Note: the PDK is modified. The flow below ran on ASAP7 with modified .lib files, in which the cells' delays, pin capacitances and power were randomly rescaled. The results are therefore not those of the original ASAP7. The other PDK files (.lef, .gds, wire RC) are unchanged.

File: src/rtl/id_pkg.sv
// Shared constants and types for the $DFA0-$DFFF identification window.
// Address map and toggle patterns must match the ID responder side.
package id_pkg;

    localparam logic [15:0] TOG_ADDR  = 16'hDFFF;
    localparam logic [15:0] IDC_ADDR  = 16'hDFFE;
    localparam logic [15:0] VERH_ADDR = 16'hDFFD;
    localparam logic [15:0] VERL_ADDR = 16'hDFFC;
    localparam logic [15:0] STR_ADDR  = 16'hDFA0;

    localparam logic [7:0] EXPECT_ID = 8'h43;
    localparam logic [7:0] TOG_PAT_A = 8'h55;
    localparam logic [7:0] TOG_PAT_B = 8'hAA;

    localparam int STR_MAX_DEF = 20;
    localparam int TIMEOUT_DEF = 255;

    typedef enum logic [2:0] {
        ERR_OK       = 3'd0,
        ERR_TIMEOUT  = 3'd1,
        ERR_TOGGLE   = 3'd2,
        ERR_ID       = 3'd3,
        ERR_OVERFLOW = 3'd4
    } err_code_t;

    typedef enum logic [2:0] {
        ST_IDLE,
        ST_TOG1,
        ST_TOG2,
        ST_IDC,
        ST_VERH,
        ST_VERL,
        ST_STR,
        ST_FIN
    } probe_state_t;

    function automatic logic is_toggle_pat(input logic [7:0] b);
        return (b == TOG_PAT_A) || (b == TOG_PAT_B);
    endfunction

endpackage

File: src/rtl/bus_rd_master.sv
// Single-read bus master: holds req/addr until ack or until the per-read
// timeout expires. rdone/rtimeout/rdata are combinational in the ack cycle.
module bus_rd_master #(
    parameter int TIMEOUT = 255
) (
    input  logic        i_clk,
    input  logic        i_rst_n,
    input  logic        i_go,
    input  logic [15:0] i_addr,
    output logic        o_bus_req,
    output logic [15:0] o_bus_addr,
    input  logic        i_bus_ack,
    input  logic [7:0]  i_bus_din,
    output logic        o_rdone,
    output logic        o_rtimeout,
    output logic [7:0]  o_rdata
);

    logic        r_req;
    logic [15:0] r_addr;
    logic [7:0]  r_cnt;
    logic        w_last;

    // r_cnt counts req-high cycles from 0, so req stays up exactly TIMEOUT cycles.
    assign w_last     = (r_cnt == 8'(TIMEOUT - 1));
    assign o_rdone    = r_req & i_bus_ack;
    assign o_rtimeout = r_req & ~i_bus_ack & w_last;
    assign o_rdata    = i_bus_din;
    assign o_bus_req  = r_req;
    assign o_bus_addr = r_addr;

    always_ff @(posedge i_clk) begin
        if (!i_rst_n) begin
            r_req  <= 1'b0;
            r_addr <= 16'h0000;
            r_cnt  <= 8'h00;
        end else if (r_req) begin
            if (i_bus_ack || w_last) begin
                r_req <= 1'b0;
            end else begin
                r_cnt <= r_cnt + 8'h01;
            end
        end else if (i_go) begin
            r_req  <= 1'b1;
            r_addr <= i_addr;
            r_cnt  <= 8'h00;
        end
    end

endmodule

File: src/rtl/id_probe.sv
// Identification-window probe: walks toggle, ID, version and copyright string
// reads through bus_rd_master and reports detected/err_code to the host.
module id_probe
    import id_pkg::*;
#(
    parameter int STR_MAX = STR_MAX_DEF,
    parameter int TIMEOUT = TIMEOUT_DEF
) (
    input  logic         i_clk,
    input  logic         i_rst_n,
    input  logic         i_start,
    output logic         o_busy,
    output logic         o_done,
    output logic         o_detected,
    output logic [2:0]   o_err_code,
    output logic [15:0]  o_version,
    output logic [4:0]   o_str_len,
    input  logic [4:0]   i_str_rd_idx,
    output logic [7:0]   o_str_rd_data,
    output logic         o_bus_req,
    output logic [15:0]  o_bus_addr,
    input  logic         i_bus_ack,
    input  logic [7:0]   i_bus_din,
    output probe_state_t o_state
);

    probe_state_t r_state;
    probe_state_t w_next;
    logic         r_pending;
    logic [7:0]   r_t1;
    logic         r_detected;
    err_code_t    r_err;
    logic [15:0]  r_version;
    logic [4:0]   r_str_len;
    logic [4:0]   r_n;
    logic [7:0]   r_buf [STR_MAX];

    logic         w_go;
    logic [15:0]  w_rd_addr;
    logic         w_rdone;
    logic         w_rtimeout;
    logic [7:0]   w_rdata;
    logic         w_str_last;

    bus_rd_master #(.TIMEOUT(TIMEOUT)) u_rd (
        .i_clk      (i_clk),
        .i_rst_n    (i_rst_n),
        .i_go       (w_go),
        .i_addr     (w_rd_addr),
        .o_bus_req  (o_bus_req),
        .o_bus_addr (o_bus_addr),
        .i_bus_ack  (i_bus_ack),
        .i_bus_din  (i_bus_din),
        .o_rdone    (w_rdone),
        .o_rtimeout (w_rtimeout),
        .o_rdata    (w_rdata)
    );

    assign w_str_last = (r_n == 5'(STR_MAX - 1));

    always_ff @(posedge i_clk) begin
        if (!i_rst_n) r_state <= ST_IDLE;
        else          r_state <= w_next;
    end

    // Each read state issues one go, then waits for rdone or rtimeout; the
    // state change on completion guarantees an idle bus cycle before the next go.
    always_comb begin
        w_next    = r_state;
        w_go      = 1'b0;
        w_rd_addr = 16'h0000;
        case (r_state)
            ST_IDLE: if (i_start) w_next = ST_TOG1;
            ST_FIN:  w_next = ST_IDLE;
            default: begin
                w_go = ~r_pending;
                case (r_state)
                    ST_TOG1, ST_TOG2: w_rd_addr = TOG_ADDR;
                    ST_IDC:           w_rd_addr = IDC_ADDR;
                    ST_VERH:          w_rd_addr = VERH_ADDR;
                    ST_VERL:          w_rd_addr = VERL_ADDR;
                    default:          w_rd_addr = STR_ADDR + {11'b0, r_n};
                endcase
                if (w_rtimeout) begin
                    w_next = ST_FIN;
                end else if (w_rdone) begin
                    case (r_state)
                        ST_TOG1: w_next = is_toggle_pat(w_rdata) ? ST_TOG2 : ST_FIN;
                        ST_TOG2: w_next = (w_rdata == ~r_t1) ? ST_IDC : ST_FIN;
                        ST_IDC:  w_next = (w_rdata == EXPECT_ID) ? ST_VERH : ST_FIN;
                        ST_VERH: w_next = ST_VERL;
                        ST_VERL: w_next = ST_STR;
                        default: if (w_rdata == 8'h00 || w_str_last) w_next = ST_FIN;
                    endcase
                end
            end
        endcase
    end

    always_ff @(posedge i_clk) begin
        if (!i_rst_n) begin
            r_pending  <= 1'b0;
            r_t1       <= 8'h00;
            r_detected <= 1'b0;
            r_err      <= ERR_OK;
            r_version  <= 16'h0000;
            r_str_len  <= 5'd0;
            r_n        <= 5'd0;
        end else begin
            if (w_go)                        r_pending <= 1'b1;
            else if (w_rdone || w_rtimeout)  r_pending <= 1'b0;

            if (r_state == ST_IDLE && i_start) begin
                r_detected <= 1'b0;
                r_err      <= ERR_OK;
                r_version  <= 16'h0000;
                r_str_len  <= 5'd0;
                r_n        <= 5'd0;
            end

            if (w_rtimeout) begin
                r_err <= ERR_TIMEOUT;
            end else if (w_rdone) begin
                case (r_state)
                    ST_TOG1: begin
                        if (is_toggle_pat(w_rdata)) r_t1  <= w_rdata;
                        else                        r_err <= ERR_TOGGLE;
                    end
                    ST_TOG2: if (w_rdata != ~r_t1)     r_err <= ERR_TOGGLE;
                    ST_IDC:  if (w_rdata != EXPECT_ID) r_err <= ERR_ID;
                    ST_VERH: r_version[15:8] <= w_rdata;
                    ST_VERL: begin
                        r_version[7:0] <= w_rdata;
                        r_n            <= 5'd0;
                    end
                    ST_STR: begin
                        if (w_rdata == 8'h00) begin
                            r_str_len  <= r_n;
                            r_detected <= 1'b1;
                        end else if (w_str_last) begin
                            r_err     <= ERR_OVERFLOW;
                            r_str_len <= 5'(STR_MAX);
                        end else begin
                            r_n <= r_n + 5'd1;
                        end
                    end
                    default: ;
                endcase
            end
        end
    end

    // Buffer contents are qualified by r_str_len, so they need no reset.
    always_ff @(posedge i_clk) begin
        if (i_rst_n && r_state == ST_STR && w_rdone && w_rdata != 8'h00)
            r_buf[r_n] <= w_rdata;
    end

    assign o_str_rd_data = (i_str_rd_idx < r_str_len) ? r_buf[i_str_rd_idx] : 8'hFF;
    assign o_busy        = (r_state != ST_IDLE) && (r_state != ST_FIN);
    assign o_done        = (r_state == ST_FIN);
    assign o_detected    = r_detected;
    assign o_err_code    = r_err;
    assign o_version     = r_version;
    assign o_str_len     = r_str_len;
    assign o_state       = r_state;

endmodule

File: config.mk
export PLATFORM = asap7
export DESIGN_NAME = id_probe
export DESIGN_NICKNAME = d
export VERILOG_FILES = /design/src/rtl/id_pkg.sv /design/src/rtl/bus_rd_master.sv /design/src/rtl/id_probe.sv
export SDC_FILE = /design/constraint.sdc
export NUM_CORES = 1
export LEC_CHECK = 0
export BUFFER_PORTS_ARGS = -buffer_cell BUFx3_ASAP7_75t_R
export CAP_MARGIN = 30
export CORE_UTILIZATION = 61
export CORNER = WC
export CTS_CLUSTER_SIZE = 24
export DETAILED_ROUTE_END_ITERATION = 12
export PLACE_DENSITY = 0.82
export SYNTH_ARGS = -nofsm -noshare
export SYNTH_HDL_FRONTEND = slang
export SYNTH_SLANG_ARGS = --single-unit
export WC_NLDM_LIB_FILES = /design/modified/asap7sc7p5t_AO_RVT_SS_nldm_211120.lib /design/modified/asap7sc7p5t_INVBUF_RVT_SS_nldm_220122.lib /design/modified/asap7sc7p5t_OA_RVT_SS_nldm_211120.lib /design/modified/asap7sc7p5t_SIMPLE_RVT_SS_nldm_211120.lib /design/modified/asap7sc7p5t_SEQ_RVT_SS_nldm_220123.lib
File: constraint.sdc
# times in ps, capacitances in fF
create_clock -name i_clk -period 420 [get_ports i_clk]
set_input_delay 42 -clock i_clk [delete_from_list [all_inputs] [get_ports i_clk]]
set_output_delay 42 -clock i_clk [all_outputs]
set_load 5 [all_outputs]
File: asap7_excerpts/config.mk
# Excerpt of asap7/config.mk
# A value set with ?= is a default, which the design's own settings replace.
export DONT_USE_CELLS          = *x1p*_ASAP7* *xp*_ASAP7*
export DONT_USE_CELLS          += SDF* ICG*
export IO_PLACER_H             ?= M4
export IO_PLACER_V             ?= M5
export MIN_ROUTING_LAYER       ?= M2
export MIN_CLK_ROUTING_LAYER   ?= M4
export MAX_ROUTING_LAYER       ?= M7
File: asap7_excerpts/tech.lef
# Excerpt of asap7/lef/asap7_tech_1x_201209.lef
LAYER M2
  TYPE ROUTING ;
  DIRECTION HORIZONTAL ;
  WIDTH 0.018 ;
  PITCH 0.045 0.036 ;
END M2
LAYER M3
  TYPE ROUTING ;
  DIRECTION VERTICAL ;
  PITCH 0.036 ;
  WIDTH 0.018 ;
END M3
LAYER M4
  TYPE ROUTING ;
  DIRECTION HORIZONTAL ;
  PITCH 0.048 ;
  WIDTH 0.024 ;
END M4
LAYER M5
  TYPE ROUTING ;
  DIRECTION VERTICAL ;
  PITCH 0.048 ;
  WIDTH 0.024 ;
END M5
LAYER M6
  TYPE ROUTING ;
  DIRECTION HORIZONTAL ;
  PITCH 0.064 ;
  WIDTH 0.032 ;
END M6
LAYER M7
  TYPE ROUTING ;
  DIRECTION VERTICAL ;
  PITCH 0.064 ;
  WIDTH 0.032 ;
  TYPE ROUTING ;
  DIRECTION VERTICAL ;
END M7
# Excerpt of asap7/lef/asap7sc7p5t_28_R_1x_220121a.lef
SITE asap7sc7p5t
  CLASS CORE ;
  SIZE 0.054 BY 0.270 ;
END asap7sc7p5t
File: asap7_excerpts/setRC.tcl
# Excerpt of asap7/setRC.tcl
# kohm/um and fF/um, for estimates until the routed wires are extracted.
set_layer_rc -layer M2 -resistance 4.62311E-02 -capacitance 1.84542E-01
set_layer_rc -layer M3 -resistance 3.63251E-02 -capacitance 1.53955E-01
set_layer_rc -layer M4 -resistance 2.03083E-02 -capacitance 1.89434E-01
set_layer_rc -layer M5 -resistance 1.93005E-02 -capacitance 1.71593E-01
set_layer_rc -layer M6 -resistance 1.18619E-02 -capacitance 1.76146E-01
set_layer_rc -layer M7 -resistance 1.25311E-02 -capacitance 1.47030E-01
set_wire_rc -signal -resistance 3.23151E-02 -capacitance 1.73323E-01
set_wire_rc -clock -resistance 5.13971E-02 -capacitance 1.44549E-01
File: asap7_excerpts/modified/cells.lib
/* Modified .lib (not the original ASAP7 values) */
/* An excerpt, not the whole library; the values are the modified ones that the flow read. Cells:
   for some kinds of gate, the type with the most instances after synthesis of the first run. It
   also covers part of the worst setup path after layout of the first run. Delay tables are given
   for some arcs of that path, cut to the rows and columns near its slews and loads. Of an arc's
   conditions, only those that set its delay on the path are kept. Further tables are examples, with
   their first few index points only. Units and nominal conditions, the same in each file, are given
   once. Everything else is left out. */
/* /design/modified/asap7sc7p5t_AO_RVT_SS_nldm_211120.lib (modified) */
library (asap7sc7p5t_AO_RVT_SS_nldm_211120) {
  delay_model : table_lookup;
  capacitive_load_unit (1,ff);
  leakage_power_unit : "1pW";
  time_unit : "1ps";
  voltage_unit : "1V";
  nom_voltage : 0.63;
  lu_table_template (delay_template_7x7_x1) {
    variable_1 : input_net_transition;
    variable_2 : total_output_net_capacitance;
  }
  cell (AO21x1_ASAP7_75t_R) {
    area : 0.08748;
    leakage_power () {
      value : 1531.75;
    }
    pin (Y) {
      direction : output;
      function : "(A1 * A2) + (B)";
    }
    pin (A1) {
      direction : input;
      capacitance : 0.704873;
    }
    pin (A2) {
      direction : input;
      capacitance : 0.723705;
    }
    pin (B) {
      direction : input;
      capacitance : 0.724923;
    }
  }
  cell (AO221x1_ASAP7_75t_R) {
    area : 0.1458;
    pin (Y) {
      direction : output;
      function : "(A1 * A2) + (B1 * B2) + (C)";
      timing () {
        related_pin : "C";
        timing_sense : positive_unate;
        timing_type : combinational;
        when : "(A1 * !A2 * B1 * !B2)";
        cell_fall (delay_template_7x7_x1) {
          index_1 ("5, 10, 20");
          index_2 ("0.72, 1.44, 2.88, 5.76");
          values ( \
            "28.0483, 31.5446, 37.2363, 47.0218", \
            "28.8187, 32.316, 38.0235, 47.8055", \
            "30.2071, 33.703, 39.4202, 49.2178" \
          );
        }
      }
    }
    pin (A1) {
      direction : input;
      capacitance : 0.598902;
    }
    pin (A2) {
      direction : input;
      capacitance : 0.554395;
    }
    pin (B1) {
      direction : input;
      capacitance : 0.662609;
    }
    pin (B2) {
      direction : input;
      capacitance : 0.617954;
    }
    pin (C) {
      direction : input;
      capacitance : 0.613616;
    }
  }
  cell (AOI22x1_ASAP7_75t_R) {
    area : 0.1458;
    pin (Y) {
      direction : output;
      function : "(!A1 * !B1) + (!A1 * !B2) + (!A2 * !B1) + (!A2 * !B2)";
      timing () {
        related_pin : "B2";
        timing_sense : negative_unate;
        timing_type : combinational;
        when : "(!A1 * A2 * B1)";
        cell_rise (delay_template_7x7_x1) {
          index_1 ("10, 20, 40");
          index_2 ("2.88, 5.76, 11.52");
          values ( \
            "20.8057, 32.364, 55.3601", \
            "22.4136, 33.9987, 57.0101", \
            "25.5061, 37.1624, 60.2309" \
          );
        }
      }
    }
    pin (A1) {
      direction : input;
      capacitance : 1.35309;
    }
    pin (A2) {
      direction : input;
      capacitance : 1.53726;
    }
    pin (B1) {
      direction : input;
      capacitance : 1.23455;
    }
    pin (B2) {
      direction : input;
      capacitance : 1.42254;
    }
  }
}
/* /design/modified/asap7sc7p5t_INVBUF_RVT_SS_nldm_220122.lib (modified) */
library (asap7sc7p5t_INVBUF_RVT_SS_nldm_211120) {
  lu_table_template (delay_template_7x7_x1) {
    variable_1 : input_net_transition;
    variable_2 : total_output_net_capacitance;
  }
  cell (BUFx2_ASAP7_75t_R) {
    area : 0.0729;
    leakage_power () {
      value : 1452.14;
    }
    pin (Y) {
      direction : output;
      function : "A";
    }
    pin (A) {
      direction : input;
      capacitance : 0.633125;
    }
  }
  cell (BUFx3_ASAP7_75t_R) {
    area : 0.08748;
    pin (Y) {
      direction : output;
      function : "A";
      timing () {
        related_pin : "A";
        timing_sense : positive_unate;
        timing_type : combinational;
        cell_fall (delay_template_7x7_x1) {
          index_1 ("5, 10, 20, 40");
          index_2 ("1.44, 2.88, 5.76");
          values ( \
            "19.6072, 22.2686, 26.7428", \
            "20.8813, 23.5566, 28.0125", \
            "23.7683, 26.4463, 30.913", \
            "29.261, 31.9186, 36.4022" \
          );
        }
      }
    }
    pin (A) {
      direction : input;
      capacitance : 0.734634;
    }
  }
  cell (BUFx6f_ASAP7_75t_R) {
    area : 0.1458;
    pin (Y) {
      direction : output;
      function : "A";
      timing () {
        related_pin : "A";
        timing_sense : positive_unate;
        timing_type : combinational;
        cell_rise (delay_template_7x7_x1) {
          index_1 ("20, 40");
          index_2 ("2.88, 5.76, 11.52");
          values ( \
            "20.6113, 23.5787, 28.843", \
            "25.8166, 28.7652, 34.1052" \
          );
        }
      }
    }
    pin (A) {
      direction : input;
      capacitance : 1.39905;
    }
  }
  cell (INVx1_ASAP7_75t_R) {
    area : 0.04374;
    leakage_power () {
      value : 586.941;
    }
    pin (Y) {
      direction : output;
      function : "!A";
      timing () {
        related_pin : "A";
        timing_sense : negative_unate;
        timing_type : combinational;
        cell_rise (delay_template_7x7_x1) {
          index_1 ("5, 10, 20");
          index_2 ("0.72, 1.44");
          values ( \
            "10.2341, 15.062", \
            "12.0567, 16.9179", \
            "15.6663, 20.6297" \
          );
        }
      }
    }
    pin (A) {
      direction : input;
      capacitance : 0.578766;
    }
  }
}
/* /design/modified/asap7sc7p5t_OA_RVT_SS_nldm_211120.lib (modified) */
library (asap7sc7p5t_OA_RVT_SS_nldm_211120) {
  lu_table_template (delay_template_7x7_x1) {
    variable_1 : input_net_transition;
    variable_2 : total_output_net_capacitance;
  }
  power_lut_template (power_template_7x7_x1) {
    variable_1 : input_transition_time;
    variable_2 : total_output_net_capacitance;
  }
  cell (OA21x2_ASAP7_75t_R) {
    area : 0.10206;
    leakage_power () {
      value : 1821.85;
    }
    pin (Y) {
      direction : output;
      function : "(A1 * B) + (A2 * B)";
      internal_power () {
        related_pin : "B";
        when : "(!A1 * A2)";
        rise_power (power_template_7x7_x1) {
          index_1 ("5, 10, 20");
          index_2 ("1.44, 2.88");
          values ( \
            "0.10737, 0.112087", \
            "0.105868, 0.110418", \
            "0.103331, 0.107451" \
          );
        }
      }
    }
    pin (A1) {
      direction : input;
      capacitance : 0.548915;
    }
    pin (A2) {
      direction : input;
      capacitance : 0.580929;
    }
    pin (B) {
      direction : input;
      capacitance : 0.568821;
    }
  }
  cell (OAI21x1_ASAP7_75t_R) {
    area : 0.11664;
    pin (Y) {
      direction : output;
      function : "(!A1 * !A2) + (!B)";
      timing () {
        related_pin : "B";
        timing_sense : negative_unate;
        timing_type : combinational;
        when : "(!A1 * A2)";
        cell_fall (delay_template_7x7_x1) {
          index_1 ("20, 40");
          index_2 ("0.72, 1.44");
          values ( \
            "10.0955, 12.1655", \
            "13.169, 15.87" \
          );
        }
      }
    }
    pin (A1) {
      direction : input;
      capacitance : 1.10022;
    }
    pin (A2) {
      direction : input;
      capacitance : 0.935573;
    }
    pin (B) {
      direction : input;
      capacitance : 1.24929;
    }
  }
}
/* /design/modified/asap7sc7p5t_SIMPLE_RVT_SS_nldm_211120.lib (modified) */
library (asap7sc7p5t_SIMPLE_RVT_SS_nldm_211120) {
  lu_table_template (delay_template_7x7_x1) {
    variable_1 : input_net_transition;
    variable_2 : total_output_net_capacitance;
  }
  power_lut_template (power_template_7x7_x1) {
    variable_1 : input_transition_time;
    variable_2 : total_output_net_capacitance;
  }
  cell (AND2x2_ASAP7_75t_R) {
    area : 0.08748;
    leakage_power () {
      value : 2552.06;
    }
    pin (Y) {
      direction : output;
      function : "(A * B)";
      timing () {
        related_pin : "A";
        timing_sense : positive_unate;
        timing_type : combinational;
        cell_rise (delay_template_7x7_x1) {
          index_1 ("5, 10");
          index_2 ("1.44, 2.88, 5.76");
          values ( \
            "24.9318, 29.9309, 38.7358", \
            "26.1882, 31.1848, 39.9959" \
          );
        }
      }
    }
    pin (A) {
      direction : input;
      capacitance : 0.451971;
    }
    pin (B) {
      direction : input;
      capacitance : 0.495292;
    }
  }
  cell (MAJx2_ASAP7_75t_R) {
    area : 0.13122;
    leakage_power () {
      value : 2583.02;
    }
    pin (Y) {
      direction : output;
      function : "(A * B) + (A * C) + (B * C)";
      timing () {
        related_pin : "B";
        timing_sense : positive_unate;
        timing_type : combinational;
        when : "(!A * C)";
        cell_rise (delay_template_7x7_x1) {
          index_1 ("40, 80, 160");
          index_2 ("2.88, 5.76");
          values ( \
            "53.4433, 63.8364", \
            "64.8426, 75.3926", \
            "80.625, 91.2971" \
          );
        }
      }
    }
    pin (A) {
      direction : input;
      capacitance : 0.794908;
    }
    pin (B) {
      direction : input;
      capacitance : 1.49611;
    }
    pin (C) {
      direction : input;
      capacitance : 1.26215;
    }
  }
  cell (NAND2x1_ASAP7_75t_R) {
    area : 0.08748;
    leakage_power () {
      value : 1336.07;
    }
    pin (Y) {
      direction : output;
      function : "(!A) + (!B)";
      timing () {
        related_pin : "A";
        timing_sense : negative_unate;
        timing_type : combinational;
        cell_rise (delay_template_7x7_x1) {
          index_1 ("5, 10");
          index_2 ("0.72, 1.44, 2.88");
          values ( \
            "15.5491, 20.4795, 30.1325", \
            "17.257, 22.2298, 31.9229" \
          );
        }
      }
      internal_power () {
        related_pin : "B";
        rise_power (power_template_7x7_x1) {
          index_1 ("5, 10, 20");
          index_2 ("0.72, 1.44, 2.88");
          values ( \
            "0.0975454, 0.100597, 0.102816", \
            "0.0935393, 0.0973596, 0.100006", \
            "0.0904283, 0.092489, 0.0963465" \
          );
        }
      }
    }
    pin (A) {
      direction : input;
      capacitance : 0.989642;
    }
    pin (B) {
      direction : input;
      capacitance : 0.989155;
    }
  }
  cell (NOR2x1_ASAP7_75t_R) {
    area : 0.08748;
    leakage_power () {
      value : 1014.4;
    }
    pin (Y) {
      direction : output;
      function : "(!A * !B)";
      timing () {
        related_pin : "A";
        timing_sense : negative_unate;
        timing_type : combinational;
        cell_rise (delay_template_7x7_x1) {
          index_1 ("5, 10");
          index_2 ("0.72, 1.44");
          values ( \
            "12.8291, 17.1072", \
            "14.3307, 18.6405" \
          );
        }
      }
    }
    pin (A) {
      direction : input;
      capacitance : 0.911999;
    }
    pin (B) {
      direction : input;
      capacitance : 0.926984;
    }
  }
  cell (OR3x1_ASAP7_75t_R) {
    area : 0.08748;
    leakage_power () {
      value : 1273.84;
    }
    pin (Y) {
      direction : output;
      function : "(A) + (B) + (C)";
      timing () {
        related_pin : "A";
        timing_sense : positive_unate;
        timing_type : combinational;
        cell_rise (delay_template_7x7_x1) {
          index_1 ("5, 10");
          index_2 ("0.72, 1.44, 2.88");
          values ( \
            "13.6681, 17.1307, 23.7658", \
            "14.9072, 18.3868, 25.0531" \
          );
        }
      }
    }
    pin (A) {
      direction : input;
      capacitance : 0.680982;
    }
    pin (B) {
      direction : input;
      capacitance : 0.63352;
    }
    pin (C) {
      direction : input;
      capacitance : 0.634166;
    }
  }
  cell (TIELOx1_ASAP7_75t_R) {
    area : 0.04374;
    leakage_power () {
      value : 1.16192;
    }
    pin (L) {
      direction : output;
      function : "0";
    }
  }
  cell (XOR2x2_ASAP7_75t_R) {
    area : 0.16038;
    leakage_power () {
      value : 3192.78;
    }
    pin (Y) {
      direction : output;
      function : "(A * !B) + (!A * B)";
      timing () {
        related_pin : "A";
        timing_sense : positive_unate;
        timing_type : combinational;
        when : "!B";
        cell_rise (delay_template_7x7_x1) {
          index_1 ("5, 10, 20");
          index_2 ("1.44, 2.88");
          values ( \
            "29.8049, 35.3138", \
            "31.1191, 36.6163", \
            "33.383, 38.88" \
          );
        }
      }
    }
    pin (A) {
      direction : input;
      capacitance : 0.974343;
    }
    pin (B) {
      direction : input;
      capacitance : 1.03633;
    }
  }
}
/* /design/modified/asap7sc7p5t_SEQ_RVT_SS_nldm_220123.lib (modified) */
library (asap7sc7p5t_SEQ_RVT_SS_nldm_220123) {
  lu_table_template (delay_template_7x7) {
    variable_1 : input_net_transition;
    variable_2 : total_output_net_capacitance;
  }
  power_lut_template (passive_power_template_7x1) {
    variable_1 : input_transition_time;
  }
  cell (DFFHQNx1_ASAP7_75t_R) {
    area : 0.2916;
    leakage_power () {
      value : 2801.93;
    }
    pin (QN) {
      direction : output;
      function : "IQN";
      timing () {
        related_pin : "CLK";
        timing_sense : non_unate;
        timing_type : rising_edge;
        cell_fall (delay_template_7x7) {
          index_1 ("20, 40");
          index_2 ("0.72, 1.44, 2.88");
          values ( \
            "46.8563, 52.0877, 60.3291", \
            "51.1602, 56.3891, 64.6323" \
          );
        }
      }
    }
    pin (CLK) {
      direction : input;
      capacitance : 0.460037;
      internal_power () {
        when : "(!D * !QN)";
        fall_power (passive_power_template_7x1) {
          index_1 ("5, 10, 20");
          values ( \
            "0.505458, 0.503103, 0.498514" \
          );
        }
      }
    }
    pin (D) {
      direction : input;
      capacitance : 0.540468;
    }
    ff (IQN,IQNN) {
      clocked_on : "CLK";
      next_state : "!D";
    }
  }
}
# results with the modified .lib
Use of the excerpt's cells after synthesis of the first run
Cells by type: NAND2x1 (number 239, area 20.908 µm²); DFFHQNx1 (number 218, area 63.569 µm²); OA21x2 (number 171, area 17.452 µm²); INVx1 (number 125, area 5.468 µm²); BUFx2 (number 74, area 5.395 µm²); OR3x1 (number 55, area 4.811 µm²); AO21x1 (number 54, area 4.724 µm²); AND2x2 (number 49, area 4.287 µm²); NOR2x1 (number 28, area 2.449 µm²); BUFx3 (number 20, area 1.750 µm²); OAI21x1 (number 16, area 1.866 µm²); XOR2x2 (number 11, area 1.764 µm²); BUFx6f (number 11, area 1.604 µm²); AO221x1 (number 2, area 0.292 µm²); AOI22x1 (number 1, area 0.146 µm²); MAJx2 (number 1, area 0.131 µm²); TIELOx1 (number 1, area 0.044 µm²); other types (22) (number 213, area 26.171 µm²); all cells (number 1289, area 162.829 µm²).

Slew, load and delay along the final worst setup path of the first run
Extracted parasitics: loads include the wires, and delays are computed at the effective capacitance, not at the whole load.

Path kind: register to output. Launch clock arrival: 109.9 ps.

Arcs: DFFHQNx1 (arc CLK to QN, edges rise to fall, wire delay to the input 0.0 ps, input transition 20.5 ps, load capacitance 1.37 fF, arc delay 51.6 ps); OA22x2 (arc B1 to Y, edges fall to fall, wire delay to the input 0.1 ps, input transition 24.5 ps, load capacitance 0.68 fF, arc delay 25.7 ps); AO221x1 (arc C to Y, edges fall to fall, wire delay to the input 0.1 ps, input transition 9.2 ps, load capacitance 1.51 fF, arc delay 32.4 ps); AOI22x1 (arc B2 to Y, edges fall to rise, wire delay to the input 0.1 ps, input transition 17.2 ps, load capacitance 3.79 fF, arc delay 25.1 ps); MAJx2 (arc B to Y, edges rise to rise, wire delay to the input 1.6 ps, input transition 45.3 ps, load capacitance 3.80 fF, arc delay 58.2 ps); BUFx6f (arc A to Y, edges rise to rise, wire delay to the input 0.2 ps, input transition 38.1 ps, load capacitance 8.00 fF, arc delay 30.0 ps); OAI21x1 (arc B to Y, edges rise to fall, wire delay to the input 0.7 ps, input transition 21.0 ps, load capacitance 0.90 fF, arc delay 10.8 ps); BUFx3 (arc A to Y, edges fall to fall, wire delay to the input 0.1 ps, input transition 11.2 ps, load capacitance 5.19 fF, arc delay 27.3 ps).

Data arrival time: 374.2 ps. Data required time: 378.0 ps. Setup slack: 3.8 ps.

# results with the modified .lib
==> flow_metrics.env, run 1 <==
export IMPL_dp_hpwl_mm=2.20
export IMPL_r2r_setup_slack_ps=21
export IMPL_avgSynthCellArea_um2=0.126
export IMPL_hold_viol=0
export IMPL_track_usage=0.112
export IMPL_die_y_um=18.3
export IMPL_run_status="complete, no violations"
export IMPL_synth_area_um2=163
export IMPL_grt_pass1_wl_mm=5.05
export IMPL_fmax_mhz=2400
export IMPL_startpoint="o_str_len[1]"
export IMPL_max_cap_violations=0
export IMPL_gp_congestion=0.572
export IMPL_n_antenna_cell=0
export IMPL_n_fill_cell=1405
export IMPL_power_mw=1.26
export IMPL_placed_area_um2=165
export IMPL_drive_above_1_share=0.379
export IMPL_coreArea_um2=264
export IMPL_sw_frac_of_total=0.314
export IMPL_finalCriticalPeriod_ps=416
export IMPL_hold_depth=4
export IMPL_port_buffers=70
export IMPL_slew_viol_final=0
export IMPL_syn_to_final_growth_pct=5.41
export IMPL_synthFlopType="DFFHQNx1"
export IMPL_area_sequential_um2=63.6
export IMPL_cts_root_buf="BUFx4"
export IMPL_stdcell_area_um2=172
export IMPL_worstSetupPathType="reg2out"
export IMPL_yosys_area_top_type="DFFHQNx1"
export IMPL_ant_nets=0
export IMPL_ys_warn_count=1
export IMPL_skew_ps=10.1
export IMPL_cts_buffers=23
export IMPL_drc=0
export IMPL_slew_headroom=0.354
export IMPL_wl_per_cell_um=2.17
export IMPL_die_area_um2=336
export IMPL_min_from="i_rst_n"
export IMPL_clk_pin_slew_worst_paths_ps=21
export IMPL_yosysSeqAreaShare=0.390
export IMPL_via_per_inst=7.59
export IMPL_synth_area_leaders="DFFHQNx1 (39%), NAND2x1 (13%), OA21x2 (11%)"
export IMPL_p_leak_nw=1990
export IMPL_ys_ff_latch=218
export IMPL_die_w_um=18.3
export IMPL_overflow=0
export IMPL_syn_nets=1306
export IMPL_whs_ps=8.16
export IMPL_wirelength_mm=3.20
export IMPL_start_util=0.616
export IMPL_p_comb_frac=0.252
export IMPL_rsz0062_at_grt="true"
export IMPL_multi_input_area_um2=81.8
export IMPL_first_pass_iters=4
export IMPL_reg2reg_from="o_state[0]"
export IMPL_vias=11200
export IMPL_r2r_end="r_buf[2][5]"
export IMPL_ys_types=39
export IMPL_synthArstFlopShare=0
export IMPL_syn_inst=1289
export IMPL_arrival_ps=374
export IMPL_crit_path_end_kind="output pin"
export IMPL_critPathMaxFanout=6
export IMPL_power_internal_mw=0.866
export IMPL_tightestPinTransition_ps=207
export IMPL_io_pin_count=72
export IMPL_drt_iter0_markers=214
export IMPL_hp_class="in2reg"
export IMPL_nets=1351
export IMPL_tritoncts="built"
export IMPL_htree_levels=1
export IMPL_yosysTopAreaCellShare=0.390
export IMPL_seqPwrFrac=0.480
export IMPL_vdd_ir_drop_max_uv=3690
export IMPL_grt_max_degree=55
export IMPL_clockBufferDepth=3
export IMPL_post_route_period_util=0.991
export IMPL_grt_pass1_vias=10100
export IMPL_worstPathRequired_ps=378
export IMPL_setup_violations_final=0
export IMPL_power_share_clock=0.268
export IMPL_hold_end="r_n[1]"
export IMPL_switchingPower_mw=0.397
export IMPL_power_density_mw_per_mm2=7370
export IMPL_start_kind="flop"
export IMPL_rr_worst_depth=6
export IMPL_clock_latency_ps=110
export IMPL_rows=60
export IMPL_clkSinkCount=218
## registers in the layout, summed over array words and instances, names as in the netlist, 5 cells and up
name	cells
r_buf	160
o_version	16
r_t1	8
u_rd.r_cnt	8
u_rd.o_bus_addr	7
o_str_len	5
r_n	5
## placed cells by master, fill, tap and decap left out, drive strengths merged
cell and instances:
BUF 165, AND4 12, AO22 19, NAND3 1, OR3 55, INV 140, NOR3 1, AO32 2
OAI21 16, XOR2 11, OR2 11, OR5 4, NOR2 29, AOI211 2, NAND2 241, AO33 3
TIELO 1, AOI22 1, AO21 54, OA22 2, AND5 1, MAJ 1, AOI21 10, AND2 49
DFFHQN 218, OA211 85, AO221 2, AND3 18, AOI221 5, OR4 19, OA21 171
## Yosys cell counts (all sizes together), types with 11 or more instances
cell    instances
NAND2         241
DFFHQN        218
OA21          171
INV           129
BUF           116
OA211          85
OR3            55
AO21           54
AND2           49
NOR2           29
AO22           19
OR4            19
AND3           18
OAI21          16
AND4           12
OR2            11
XOR2           11
## worst max-delay path by stage
| stage | slack (ps) | end | cells after the start |
|---|---|---|---|
| floorplan | 24 | r_buf[17][6] | 8 |
| global placement | 4 | r_buf[18][6] | 6 |
| detailed placement | -3 | r_buf[18][0] | 6 |
| CTS | 3 | o_str_rd_data[7] | 7 |
| global route | -11 | o_str_rd_data[2] | 7 |
| finish | 4 | o_str_rd_data[7] | 7 |
## critical path, cell delays in order, from the launching register on
cell	delay, ps
DFFHQNx1	52
OA22x2	26
AO221x1	32
AOI22x1	25
MAJx2	58
BUFx6f	30
OAI21x1	11
BUFx3	27
## area by class of cell
type                            count  area share
Clock buffer                       29      0.0279
Clock inverter                     11     0.00323
Inverter                          129      0.0338
Tap cell                          120      0.0204
Multi-Input combinational cell    825       0.477
Tie cell                            1    0.000255
Sequential cell                   218       0.370
Timing Repair Buffer              136      0.0673
## power by group through the flow
| stage | sequential, mW | combinational, mW | clock, mW |
|---|---|---|---|
| CTS | 0.607 | 0.317 | 0.341 |
| detailed placement | 0.622 | 0.314 | 0 |
| global placement | 0.622 | 0.311 | 0 |
| global route | 0.607 | 0.332 | 0.356 |
| finish | 0.607 | 0.319 | 0.339 |
| floorplan | 0.621 | 0.262 | 0 |
## cell families after synthesis
family,after synthesis,share of synthesized area
AO/OA/AOI/OAI,372,0.248
XOR/XNOR,11,0.0108
adder cells (fa/ha/maj),1,0.000806
buffers and inverters,245,0.107
flip-flops,218,0.390
other,1,0.000269
AND/OR/NAND/NOR,441,0.243
## through the flow
stage                     TNS, ps  setup WS, ps  cells   util
after CTS                       0          3.42   1465  0.648
after global routing        -78.7         -11.1   1469  0.650
final                           0          3.77   1469  0.650
after detailed placement    -14.9         -2.92   1416  0.625
after global placement          0          3.59   1416  0.625
after floorplan                 0          23.6   1289      -
## metal layers
metal,up-vias,wire [um],global-route usage
M1,4384,-,-
M2,6133,1210,0.265
M3,580,1600,0.236
M4,59,322,0.0242
M5,0,63,0.0165
M6,0,0,0
M7,-,0,0
## what timing repair did
item	4_1_cts	5_1_grt
endpoints found under the hold margin	11	3
setup endpoints to repair	14	28
setup buffers	1	2
resized for setup	1	2
hold buffers	8	2
pin swaps	0	5
Power figures use the tool's default switching activity.
==> run 2, diff against run 1 <==
- ABC_AREA: not set -> 1
- CORE_UTILIZATION: 61 -> 62
- PLACE_DENSITY: 0.82 -> 0.83
# results with the modified .lib
==> flow_metrics.env, run 2 <==
export IMPL_layout_common_cells="OAI21x1 (333), INVx1 (243), AO21x1 (219)"
export IMPL_clockBufferDepth=3
export IMPL_clock_latency_ps=110
export IMPL_worstPathRequired_ps=378
export IMPL_whs_ps=7.99
export IMPL_slew_headroom=0.382
export IMPL_via_per_inst=7.79
export IMPL_grt_pass1_wl_mm=5.83
export IMPL_largest_reg_flops=160
export IMPL_yosysSeqAreaShare=0.362
export IMPL_wirelength_mm=3.64
export IMPL_start_kind="flop"
export IMPL_fmax_mhz=2480
export IMPL_ys_types=35
export IMPL_placed_area_um2=180
export IMPL_synth_area_um2=176
export IMPL_final_common_cell="OAI21x1"
export IMPL_drt_iter0_markers=324
export IMPL_cts_setup_buffers=0
export IMPL_drive_above_1_share=0.183
export IMPL_n_antenna_cell=0
export IMPL_die_area_um2=354
export IMPL_fin_util=0.662
export IMPL_rsz0062_at_grt="false"
export IMPL_start_util=0.624
export IMPL_post_route_period_util=0.962
export IMPL_finalCriticalPeriod_ps=404
export IMPL_power_density_mw_per_mm2=7240
export IMPL_n_fill_cell=1449
export IMPL_avgSynthCellArea_um2=0.119
export IMPL_overflow=0
export IMPL_htree_levels=1
export IMPL_drc=0
export IMPL_vdd_ir_drop_max_uv=4950
export IMPL_dp_hpwl_mm=2.49
export IMPL_io_pin_count=72
export IMPL_layoutNonFillerInstCount=1640
export IMPL_p_leak_nw=1990
export IMPL_largest_register="r_buf"
export IMPL_ant_nets=0
export IMPL_yosysTopAreaCellShare=0.362
export IMPL_setup_violations_final=0
export IMPL_run_status="complete, no violations"
export IMPL_clk_pin_slew_worst_paths_ps=20
export IMPL_grt_max_degree=48
export IMPL_syn_to_final_growth_pct=6.11
export IMPL_synth_area_leaders="DFFHQNx1 (36%), OAI21x1 (22%), AO21x1 (11%)"
export IMPL_ys_warn_count=1
export IMPL_max_stage_delay_ps=83
export IMPL_crit_path_end_kind="output pin"
export IMPL_cp_cell_sequence="AND3x1, NOR2x1, BUFx3"
export IMPL_arrival_ps=362
export IMPL_cpMaxStageDelayCell="DFFHQNx1"
export IMPL_first_pass_iters=3
export IMPL_vias=12800
export IMPL_max_cap_violations=0
export IMPL_coreArea_um2=281
export IMPL_cts_root_buf="BUFx4"
export IMPL_rows=62
export IMPL_port_buffers=70
export IMPL_fin_tns_setup_ps=0
export IMPL_placedCellCount=1586
export IMPL_yosys_area_top_type="DFFHQNx1"
export IMPL_power_mw=1.35
export IMPL_syn_nets=1487
export IMPL_stdcell_area_um2=186
export IMPL_gp_congestion=0.581
export IMPL_syn_inst=1470
export IMPL_worstSetupPathType="reg2out"
export IMPL_yosysMostFrequentCell="OAI21x1"
export IMPL_synthFlopType="DFFHQNx1"
export IMPL_cp_top_family="simple AND/OR/NAND/NOR gates"
export IMPL_path_buf_inv=1
export IMPL_dp_slack_ps=40.1
export IMPL_area_sequential_um2=63.6
export IMPL_hold_viol=0
export IMPL_nets=1521
export IMPL_die_y_um=18.8
export IMPL_grt_pass1_vias=11400
export IMPL_setup_slack_ps=16.1
export IMPL_synthArstFlopShare=0
export IMPL_cts_buffers=23
export IMPL_wl_per_cell_um=2.22
export IMPL_ys_ff_latch=218
export IMPL_slew_viol_final=0
export IMPL_tightestPinTransition_ps=198
export IMPL_critPathMaxFanout=7
export IMPL_hp_class="in2reg"
export IMPL_clkSinkCount=218
export IMPL_ys_top_cells_by_count="OAI21x1 (333), INVx1 (245), AO21x1 (219), DFFHQNx1 (218), BUFx2 (109)"
export IMPL_multi_input_area_um2=90.7
export IMPL_ctsResizeCount=0
export IMPL_die_w_um=18.8
export IMPL_track_usage=0.124
export IMPL_tritoncts="built"
export IMPL_skew_ps=7.90
## run 2: changes by cell type after synthesis, moves of 14 or more
cell	delta
AO21x1	+165
AO32x1	+14
BUFx2	+35
BUFx3	-17
INVx1	+120
NAND2x1	-214
NOR2x1	+32
OA211x2	-80
OA21x2	-149
OAI21x1	+317
OR4x1	-16
## run 2: layout make-up
cell class | count | share of cell area
Multi-Input combinational cell | 876 | 0.487
Sequential cell | 218 | 0.341
Timing Repair Buffer | 133 | 0.0639
Inverter | 251 | 0.0606
Clock buffer | 28 | 0.0251
Tap cell | 124 | 0.0194
Clock inverter | 9 | 0.00227
Tie cell | 1 | 0.000235
## run 2: power breakdown
| group | leakage (nW) | switching (mW) | total [mW] | internal, mW |
|---|---|---|---|---|
| Sequential | 518 | 0.0241 | 0.627 | 0.603 |
| Combinational | 1400 | 0.264 | 0.388 | 0.123 |
| Clock | 70.6 | 0.169 | 0.333 | 0.163 |
| Total | 1990 | 0.458 | 1.35 | 0.888 |
## run 2: worst paths after layout
| path | from | to | slack (ps) | depth (start not counted) |
|---|---|---|---|---|
| max | o_state[0] | o_busy | 16 | 3 |
| min | i_bus_din[6] | o_version[6] | 8 | 4 |
| max reg2reg | o_state[2] | r_buf[2][7] | 28 | 8 |
| min reg2reg | u_rd.r_cnt[5] | u_rd.r_cnt[5] | 50 | 1 |
## run 2: kinds of logic (layout without fill, tap and decap cells)
family | Yosys count | count (layout) | synth area share
XOR/XNOR | 9 | 9 | 0.00822
AO/OA/AOI/OAI | 645 | 645 | 0.395
flip-flops | 218 | 218 | 0.362
AND/OR/NAND/NOR | 222 | 222 | 0.114
buffers and inverters | 375 | 421 | 0.121
other | 1 | 1 | 0.000249
## run 2: worst min-delay path: stages
cell and delay (ps):
BUFx2 18, BUFx3 26, AO22x1 21, AND2x2 23
## run 2: per-layer routing
layer / track usage / routed length, um / vias up
M2: 0.291 / 1290 / 6927
M5: 0.0189 / 76 / 0
M1: - / - / 4903
M4: 0.0270 / 440 / 87
M6: 0 / 0 / 0
M3: 0.262 / 1830 / 855
M7: 0 / 0 / -
## run 2: repair_timing
action                                 in CTS  in global routing
endpoints found under the hold margin      35                  0
hold buffers                               17                  0
setup endpoints to repair                   0                  0
